--- config.mk ---
export PLATFORM = asap7
export DESIGN_NAME = issue_scheduler
export DESIGN_NICKNAME = d
export VERILOG_FILES = /design/src/rtl/issue_scheduler_pkg.sv /design/src/rtl/issue_scheduler.sv
export SDC_FILE = /design/constraint.sdc
export NUM_CORES = 1
export LEC_CHECK = 0
export BUFFER_PORTS_ARGS = -buffer_cell BUFx2_ASAP7_75t_R
export CELL_PAD_IN_SITES_DETAIL_PLACEMENT = 2
export CELL_PAD_IN_SITES_GLOBAL_PLACEMENT = 2
export CORE_MARGIN = 1
export CORE_UTILIZATION = 43
export CORNER = TC
export CTS_CLUSTER_DIAMETER = 30
export CTS_CLUSTER_SIZE = 10
export DETAILED_ROUTE_END_ITERATION = 8
export PLACE_DENSITY = 0.92
export REMOVE_ABC_BUFFERS = 1
export SYNTH_ARGS = -nofsm -noshare
export SYNTH_HDL_FRONTEND = slang
export SYNTH_SLANG_ARGS = --single-unit
--- constraint.sdc ---
# times in ps, capacitances in fF
create_clock -name clk -period 410 [get_ports clk]
set_clock_uncertainty 10 [all_clocks]
set_input_delay 82 -clock clk [delete_from_list [all_inputs] [get_ports clk]]
set_output_delay 82 -clock clk [all_outputs]
set_load 2 [all_outputs]
--- src/rtl/issue_scheduler_pkg.sv ---
// Shared operation word layout between decode, the issue scheduler and execute.
package issue_scheduler_pkg;

  localparam logic [1:0] OP_ALU    = 2'd0;
  localparam logic [1:0] OP_MEM    = 2'd1;
  localparam logic [1:0] OP_BRANCH = 2'd2;
  // 2'd3 is not a legal operation type; such ops are dropped at issue.

  typedef struct packed {
    logic [1:0]  op_type;
    logic [13:0] payload;
  } operation_t;

endpackage

--- src/rtl/issue_scheduler.sv ---
// In-order issue buffer between decode and execute. Ops are issued one at a time;
// MEM ops hold issue until mem_done (or timeout), BRANCH ops hold issue until the
// branch resolves, and a taken branch discards every younger buffered op.
module issue_scheduler
  import issue_scheduler_pkg::*;
#(
  parameter int unsigned DEPTH       = 4,
  parameter int unsigned MEM_TIMEOUT = 64
) (
  input  logic                     clk,
  input  logic                     rst,
  input  logic                     in_valid,
  output logic                     in_ready,
  input  operation_t               in_op,
  output logic                     issue_valid,
  output operation_t               issue_op,
  input  logic                     mem_done,
  input  logic                     branch_resolved,
  input  logic                     branch_taken,
  output logic [$clog2(DEPTH):0]   occupancy,
  output logic                     err_timeout,
  output logic                     err_unknown
);

  localparam int unsigned PTR_W = $clog2(DEPTH);
  localparam int unsigned OCC_W = $clog2(DEPTH) + 1;
  localparam int unsigned CNT_W = $clog2(MEM_TIMEOUT + 1);

  localparam logic [1:0] ST_ISSUE    = 2'd0;
  localparam logic [1:0] ST_MEM_WAIT = 2'd1;
  localparam logic [1:0] ST_BR_WAIT  = 2'd2;

  operation_t             buffer [DEPTH];
  logic [PTR_W-1:0]       wr_ptr, wr_ptr_next;
  logic [PTR_W-1:0]       rd_ptr, rd_ptr_next;
  logic [OCC_W-1:0]       count, count_next;
  logic [1:0]             state, state_next;
  logic [CNT_W-1:0]       tmo_cnt, tmo_cnt_next;
  logic                   issue_valid_next;
  operation_t             issue_op_next;
  logic                   err_timeout_next;
  logic                   err_unknown_next;

  operation_t             head;
  logic                   flush;
  logic                   push;
  logic                   pop;

  // Handshake and buffer control decode.
  always_comb begin
    head     = buffer[rd_ptr];
    flush    = (state == ST_BR_WAIT) & branch_resolved & branch_taken;
    // Full blocks a push even if a pop frees a slot this cycle.
    in_ready = (count < OCC_W'(DEPTH)) & ~flush;
    push     = in_valid & in_ready;
    pop      = (state == ST_ISSUE) & (count != '0);
  end

  assign occupancy = count;

  // Pointer and occupancy next state; a taken branch empties the buffer.
  always_comb begin
    wr_ptr_next = wr_ptr;
    rd_ptr_next = rd_ptr;
    count_next  = count;
    if (push) begin
      wr_ptr_next = wr_ptr + PTR_W'(1);
    end
    if (pop) begin
      rd_ptr_next = rd_ptr + PTR_W'(1);
    end
    if (flush) begin
      // push and pop are both low here, so wr_ptr is stable.
      rd_ptr_next = wr_ptr;
      count_next  = '0;
    end else begin
      case ({push, pop})
        2'b10:   count_next = count + OCC_W'(1);
        2'b01:   count_next = count - OCC_W'(1);
        default: count_next = count;
      endcase
    end
  end

  // Issue FSM next state, issue register and sticky error flags.
  always_comb begin
    state_next       = state;
    tmo_cnt_next     = tmo_cnt;
    issue_valid_next = 1'b0;
    issue_op_next    = issue_op;
    err_timeout_next = err_timeout;
    err_unknown_next = err_unknown;
    case (state)
      ST_ISSUE: begin
        if (pop) begin
          case (head.op_type)
            OP_ALU: begin
              issue_valid_next = 1'b1;
              issue_op_next    = head;
            end
            OP_MEM: begin
              issue_valid_next = 1'b1;
              issue_op_next    = head;
              state_next       = ST_MEM_WAIT;
              tmo_cnt_next     = '0;
            end
            OP_BRANCH: begin
              issue_valid_next = 1'b1;
              issue_op_next    = head;
              state_next       = ST_BR_WAIT;
            end
            default: begin
              // Unknown type: consume the entry without issuing it.
              err_unknown_next = 1'b1;
            end
          endcase
        end
      end
      ST_MEM_WAIT: begin
        tmo_cnt_next = tmo_cnt + CNT_W'(1);
        if (mem_done) begin
          state_next = ST_ISSUE;
        end else if (tmo_cnt == CNT_W'(MEM_TIMEOUT - 1)) begin
          err_timeout_next = 1'b1;
          state_next       = ST_ISSUE;
        end
      end
      ST_BR_WAIT: begin
        if (branch_resolved) begin
          state_next = ST_ISSUE;
        end
      end
      default: begin
        state_next = ST_ISSUE;
      end
    endcase
  end

  // Control state registers with synchronous reset.
  always_ff @(posedge clk) begin
    if (rst) begin
      state       <= ST_ISSUE;
      wr_ptr      <= '0;
      rd_ptr      <= '0;
      count       <= '0;
      tmo_cnt     <= '0;
      issue_valid <= 1'b0;
      issue_op    <= '0;
      err_timeout <= 1'b0;
      err_unknown <= 1'b0;
    end else begin
      state       <= state_next;
      wr_ptr      <= wr_ptr_next;
      rd_ptr      <= rd_ptr_next;
      count       <= count_next;
      tmo_cnt     <= tmo_cnt_next;
      issue_valid <= issue_valid_next;
      issue_op    <= issue_op_next;
      err_timeout <= err_timeout_next;
      err_unknown <= err_unknown_next;
    end
  end

  // Buffer storage; contents are only meaningful behind the pointers, so no reset.
  always_ff @(posedge clk) begin
    if (push) begin
      buffer[wr_ptr] <= in_op;
    end
  end

endmodule

==> qor.csv, run 1 <==
metric,value,unit
fin_crit,346,ps
root_buffer,BUFx4,
tns,0,ps
crit_path_end,in_ready,
clkPwrFrac,0.168,
status,"finished, final reports clean",
crit_fanout,12,
cp_cell_sequence,AO31x2 > INVx3 > BUFx2,
grt_start_max_net_pins,37,
required,318,ps
worstSetupEndpointType,output port,
initial_core_util,0.435,
portBuffers,44,
critPathLaunch,state[0]$_SDFFE_PP0P_,
yosys.area_share.simple,0.211,
grt_overflow_total,0,
area_delta_synth_final,9.81,%
critPathKind,reg2out,
cts_resized,0,
syn_area_per_cell,0.130,sq um
min_from,in_op[6],
nets,594,
drive_gt1_frac,0.352,
final_area,77.2,sq um
fmax,2890,MHz
avgViaCountPerCell,6.99,
fin_crit_sh,0.843,
htreeDepth,3,
post-cts-setup-buffers,0,
dr.pass1.iters,3,
switching_power,0.458,mW
synthFlopType,DFFHQNx1,
power_density,17500,mW/mm^2
syn_area,70.3,sq um
pwr-share-comb,0.408,
yosys_warnings,1,
row_count,47,
die-area,219,sq um
rrSetupSlack,69,ps
final_common_cell,DFFHQNx1,
worst_pin_slew,112,ps
clkTransAtPathRegs,33,ps
die_y,14.8,microns
ctsHoldBuffers,0,
max_cap_violations,0,
slowest_delay,100,ps
grt_use_total,0.0873,
seqPwrFrac,0.423,
place_area,74.1,sq um
cts_sinks,101,
grt_pass1_vias,4929,
ys_types,34,
layout_common_cells,"DFFHQNx1 (100), NAND2x1 (71), OA21x2 (55)",
cpLargestDelayFamily,flip-flops,
final_core_util,0.477,
detailed_place_hpwl,1050,microns
wirelength,1480,microns
drc,0,
clk_latency,69,ps
finalMaxSlewViolations,0,
syn_inst,539,
fp.dieW,14.8,microns
reg2regPathDepth,6,
synth-xor-area-share,0.0114,
finalHoldViolations,0,
swShare,0.338,
grt_first_pass_wirelength,2410,microns
p_total,1.35,mW
yosysSeqAreaShare,0.419,
place_congestion,0.558,
dp_cells,655,
synthArstFlopShare,0,
crit_path_start_kind,flop,
leakage,66.1,nW
n_fill_cell,1035,
ir_worst_vdd,3590,uV
cp.arrival,254,ps
post_drt_wl_per_cell,2.21,microns
core,162,sq um
cp.depth,3,
yosys_register_bits,101,
layout.cells.non_filler,671,
max_slew_margin,0.649,
tritoncts,done,
num_vias,4691,
rsz0062_at_grt,false,
internal_power,0.896,mW
hp-class,in2reg,
io_pins,45,
setup_violations,0,
timing.rr.end,issue_op[12]$_SDFFE_PP0P_,
drt_iter0_drc,77,
clock_path_buffers,2,
numCtsBuffers,9,
synth-compound-area-share,0.274,
synth_comb_area_leader,compound AO/OA/AOI/OAI gates,
insertedDiodeCount,0,
slowest_stage,DFFHQNx1,
synthAdderAreaFrac,0,
cp.buffers_inverters,2,
antenna_left,0,
Yosys cell counts, types with 2 or more instances:
library cell	number	area, sq um
AND2x2	8	0.700
AND3x1	12	1.05
AO211x2	3	0.700
AO21x1	54	4.72
AOI211x1	5	0.875
AOI21x1	2	0.233
BUFx2	18	1.31
BUFx3	9	0.787
BUFx6f	6	0.875
DFFHQNx1	101	29.5
INVx1	50	2.19
INVx2	2	0.117
INVx3	2	0.146
NAND2x1	71	6.21
NOR2x1	24	2.10
OA211x2	34	3.97
OA21x2	55	5.61
OAI21x1	20	2.33
OAI22x1	3	0.437
OR2x2	15	1.31
OR3x1	16	1.40
OR4x1	11	1.12
OR5x1	3	0.350
XNOR2x2	5	0.802
area by class of cell:
class                           count  area (sq um)  area share
Clock buffer                       12          2.23      0.0289
Timing Repair Buffer               57          4.40      0.0570
Sequential cell                   101          29.5       0.382
Multi-Input combinational cell    348          34.9       0.452
Tap cell                           94          2.74      0.0355
Inverter                           55          2.60      0.0336
Clock inverter                      4         0.860      0.0111
through the flow:
| step | setup slack, ps | hold WS [ps] |
|---|---|---|
| global placement | 75.6 | 43.4 |
| floorplan | -59.5 | 41.0 |
| detailed placement | 70.8 | 45.1 |
| global route | 53.0 | 20.4 |
| CTS | 63.0 | 22.4 |
| finish | 64.4 | 24.5 |
sequential cells by signal, summed over array words and instances, names as in the netlist, named ones only:
register / flops
buffer: 64
issue_op: 16
tmo_cnt: 7
occupancy: 3
rd_ptr: 2
state: 2
wr_ptr: 2
err_timeout: 1
err_unknown: 1
issue_valid: 1
worst min path at each step:
stage	depth (start not counted)	end	slack, ps
global placement	1	err_timeout$_SDFFE_PP0P_	43
global route	2	buffer[0][6]$_DFFE_PP_	20
CTS	2	buffer[0][6]$_DFFE_PP_	22
detailed placement	1	err_timeout$_SDFFE_PP0P_	45
floorplan	1	err_timeout$_SDFFE_PP0P_	41
finish	2	buffer[0][6]$_DFFE_PP_	25
layer usage:
metal / wire length, microns / share of wire / track usage
M5: 30 / 0.020 / 0.0179
M4: 78 / 0.053 / 0.0262
M6: 0 / 0 / 0
M3: 787 / 0.53 / 0.193
M7: 0 / 0 / 0
M2: 588 / 0.40 / 0.182
power by group through the flow:
stage               clock network (mW)  logic (mW)  registers [mW]
CTS                              0.231       0.556           0.575
global placement                     0       0.540           0.584
floorplan                            0       0.450           0.586
global route                     0.239       0.581           0.582
finish                           0.228       0.553           0.573
detailed placement                   0       0.552           0.588
kinds of logic (layout without fill, tap and decap cells):
logic type      Yosys count  count (layout)
flops                   101             101
xor+xnor                  5               5
compound gates          178             178
simple gates            165             165
buf+inv                  90             128
Note: power is estimated with default switching activity, not from simulation.
==> run 2: changes to the inputs <==
CORE_UTILIZATION = 40   (was 43)
PLACE_DENSITY = 0.87   (was 0.92)
clock period = 350 ps   (was 410 ps; I/O delays follow)
==> run 2 against run 1 <==
Effect of this change: largest cell class unchanged; final cell count is 0.60% higher; sequential share of layout area is 0.079 points lower; worst setup slack worse by 46 ps; via count is 0.45% higher; largest power group unchanged; clock-buffer cell count is 1 higher.
==> qor.csv, run 2 (synthesis results as in run 1) <==
metric,value,unit
status,"finished, final reports clean",
max_slew_margin,0.682,
final_area,77.4,sq um
wl_m2,610,microns
critPathKind,reg2out,
area_delta_synth_final,10.0,%
grt_pass1_vias,4871,
p_total,1.58,mW
ctsHoldBuffers,0,
seq_area,29.5,sq um
regMostFlops,buffer,
grt_first_pass_wirelength,2410,microns
largest_reg_flops,64,
die_y,15.3,microns
numCtsBuffers,9,
final_common_cell,DFFHQNx1,
clk_latency,68,ps
clock_path_buffers,2,
row_count,48,
fp.dieW,15.3,microns
nets,596,
initial_core_util,0.410,
grt_start_max_net_pins,34,
place_congestion,0.532,
avgViaCountPerCell,6.98,
dr.pass1.iters,3,
setup_violations,0,
fin_crit,332,ps
place_area,74.6,sq um
post_drt_wl_per_cell,2.21,microns
max_cap_violations,0,
m3_length,771,microns
cts_sinks,101,
multi_input_area,34.9,sq um
crit_path_start_kind,flop,
grt_use_total,0.0816,
tritoncts,done,
rsz0062_at_grt,false,
num_vias,4712,
core,171,sq um
antenna_left,0,
wl_m4,73,microns
drive_gt1_frac,0.354,
htreeDepth,3,
cp.arrival,252,ps
cts_resized,0,
ir_worst_vdd,4320,uV
leakage,67.0,nW
layout_common_cells,"DFFHQNx1 (100), NAND2x1 (71), OA21x2 (55)",
die-area,233,sq um
clkTransAtPathRegs,32,ps
portBuffers,44,
tns,0,ps
crit_fanout,12,
finalHoldViolations,0,
required,270,ps
io_pins,45,
detailed_place_hpwl,1050,microns
root_buffer,BUFx4,
hp-class,in2reg,
largest_registers,"buffer (64), issue_op (16), tmo_cnt (7)",
wirelength,1490,microns
worstSetupEndpointType,output port,
power_density,20500,mW/mm^2
fin_crit_sh,0.949,
drt_iter0_drc,131,
worst_pin_slew,102,ps
grt_overflow_total,0,
finalMaxSlewViolations,0,
insertedDiodeCount,0,
drc,0,
post-cts-setup-buffers,0,
fmax,3010,MHz
n_fill_cell,1078,
-- run 2: cell types whose count changed in the layout (fill, tap and decap cells not counted), sizes merged --
cell,before,now
BUF,69,72
CKINVDC,2,1
-- run 2: layer usage --
layer,GRT usage,vias up,share of wire
M2,0.177,2663,0.41
M6,0,0,0
M3,0.175,121,0.52
M1,-,1891,-
M4,0.0184,37,0.049
M5,0.0234,0,0.023
M7,0,-,0
-- run 2: path summary, 6_finish.rpt --
path | start | slack, ps | endpoint | depth (start not counted)
setup reg to reg | flop | 23 | issue_op[4]$_SDFFE_PP0P_ | 6
setup / recovery | state[0]$_SDFFE_PP0P_ | 18 | in_ready | 3
hold / removal | in_op[12] | 13 | buffer[0][12]$_DFFE_PP_ | 2
hold reg to reg | err_timeout$_SDFFE_PP0P_ | 43 | err_timeout$_SDFFE_PP0P_ | 1
-- run 2: worst max-delay path: stages (launching register included) --
cell and delay [ps]:
DFFHQNx1 98, AO31x2 48, INVx3 12, BUFx2 23
-- run 2: cell type report --
cell class	count	share of cell area
clock buffers	13	0.0285
inverters	55	0.0335
well taps	96	0.0362
flip-flops and latches	101	0.381
clock inverters	3	0.00678
multi-input cells	348	0.451
repair buffers	59	0.0629
-- run 2: report_power, final --
part / leakage (nW) / total (mW) / switching [mW] / internal [mW]
clock network: 3.50 / 0.257 / 0.124 / 0.133
logic: 40.6 / 0.658 / 0.308 / 0.350
registers: 22.9 / 0.669 / 0.102 / 0.567
total: 67.0 / 1.58 / 0.535 / 1.05
-- run 2: per-stage QoR --
step	hold WS, ps	instances	worst slack (ps)	util
2_1_floorplan	41.0	504	-119	-
3_3_place_gp	43.3	659	36.4	0.435
3_5_place_dp	44.0	659	28.6	0.435
4_1_cts	11.6	675	14.6	0.451
5_1_grt	8.75	675	4.17	0.451
6_report	12.7	675	17.9	0.451
==> run 3: changes to the inputs <==
BUFFER_PORTS_ARGS = -buffer_cell BUFx4_ASAP7_75t_R   (was -buffer_cell BUFx2_ASAP7_75t_R)
==> run 3 against run 2 <==
Effect of this change: clock power down 28%; utilization up 0.077 points; first-iteration DRC count down 29%; cell area up 0.17%; register-to-register slack better by 17 ps; sequential cell count unchanged; sequential power down 0.6%; non-clock buffer count up 1; combinational power up 3%; maximum frequency up 2.4%; largest cell class unchanged; largest power group is now combinational cells; highest routed layer unchanged.
==> qor.csv, run 3 (synthesis results as in run 1) <==
metric,value,unit
finalHoldViolations,0,
drive_gt1_frac,0.355,
fin_crit_sh,0.926,
rsz0062_at_grt,false,
cts_sinks,101,
regMostFlops,buffer,
clkPwrFrac,0.121,
max_slew_margin,0.718,
area_delta_synth_final,10.2,%
grt_pass1_vias,4955,
post_drt_wl_per_cell,2.19,microns
io_pins,45,
required,270,ps
clock_path_buffers,2,
cp.arrival,244,ps
seqPwrFrac,0.436,
clk_latency,66,ps
status,"finished, final reports clean",
ir_worst_vdd,3500,uV
switching_power,0.521,mW
tns,0,ps
root_buffer,BUFx4,
fin_crit,324,ps
dr.pass1.iters,2,
fp.dieW,15.3,microns
avgViaCountPerCell,7.12,
max_cap_violations,0,
grt_start_max_net_pins,33,
crit_fanout,7,
crit_path_start_kind,flop,
detailed_place_hpwl,1050,microns
clkTransAtPathRegs,28,ps
worst_pin_slew,90.1,ps
die-area,233,sq um
power_density,19700,mW/mm^2
critPathKind,reg2out,
finalMaxSlewViolations,0,
ctsHoldBuffers,0,
initial_core_util,0.410,
drc,0,
dp_cells,660,
leakage,68.3,nW
worstSetupEndpointType,output port,
layout.cells.non_filler,676,
largest_reg_flops,64,
insertedDiodeCount,0,
p_total,1.53,mW
hp-class,in2reg,
fmax,3080,MHz
wirelength,1480,microns
pwr-share-comb,0.443,
cts_resized,0,
row_count,48,
final_common_cell,DFFHQNx1,
num_vias,4814,
nets,597,
grt_use_total,0.0820,
place_congestion,0.523,
swShare,0.341,
tritoncts,done,
layout_common_cells,"DFFHQNx1 (100), NAND2x1 (71), OA21x2 (55)",
post-cts-setup-buffers,0,
largest_registers,"buffer (64), issue_op (16), tmo_cnt (7)",
portBuffers,44,
numCtsBuffers,9,
die_y,15.3,microns
grt_first_pass_wirelength,2430,microns
drt_iter0_drc,93,
htreeDepth,3,
grt_overflow_total,0,
internal_power,1.01,mW
setup_violations,0,
antenna_left,0,
core,171,sq um
## run 3: changes by cell type in the layout (fill, tap and decap cells not counted)
cell | previous run | this run
INVx5 | 1 | 0
BUFx2 | 44 | 2
BUFx4f | 0 | 1
BUFx24 | 2 | 0
BUFx4 | 9 | 53
INVx3 | 3 | 5
CKINVDCx6p67 | 1 | 0
BUFx6f | 6 | 4
BUFx3 | 9 | 12
BUFx10 | 2 | 1
## run 3: per-stage QoR
step           area [sq um]  setup WS, ps  hold WS [ps]   util
5_1_grt                77.5          13.9          17.0  0.452
4_1_cts                77.5          23.1          19.0  0.452
2_1_floorplan          67.0          -119          41.0      -
6_report               77.5          25.8          21.7  0.452
3_5_place_dp           75.9          37.9          45.9  0.443
3_3_place_gp           75.9          41.7          43.4  0.443
## run 3: final cells by class
cell class	instances	area, sq um
Tap cell	96	2.80
Sequential cell	101	29.5
Fill cell	1086	94.0
Multi-Input combinational cell	348	34.9
Clock buffer	13	1.39
Clock inverter	3	0.219
Inverter	55	2.60
Timing Repair Buffer	60	6.12
## run 3: path summary, 6_finish.rpt
kind,end,slack (ps),depth (start not counted),startpoint
worst max-delay path,in_ready,26,4,state[1]$_SDFFE_PP0P_
worst min-delay path,buffer[0][8]$_DFFE_PP_,22,2,in_op[8]
worst max register to register,issue_op[7]$_SDFFE_PP0P_,39,6,flop
worst min register to register,err_timeout$_SDFFE_PP0P_,45,1,err_timeout$_SDFFE_PP0P_
## run 3: critical path, stage by stage, from the launching register on
cell and delay, ps:
DFFHQNx1 74, INVx3 25, AO31x2 36, INVx3 13
BUFx4 28
## run 3: power by group through the flow
stage	clock (mW)	sequential, mW	combinational, mW
after floorplan	0	0.686	0.528
after global placement	0	0.680	0.664
after detailed placement	0	0.683	0.678
after CTS	0.188	0.666	0.682
after global routing	0.197	0.674	0.714
final	0.184	0.665	0.677
## run 3: per-layer routing
layer / global-route usage / routed length [microns] / part of all wire
M2: 0.177 / 603 / 0.41
M3: 0.179 / 773 / 0.52
M4: 0.0161 / 70 / 0.047
M5: 0.0227 / 35 / 0.024
M6: 0 / 0 / 0
M7: 0 / 0 / 0
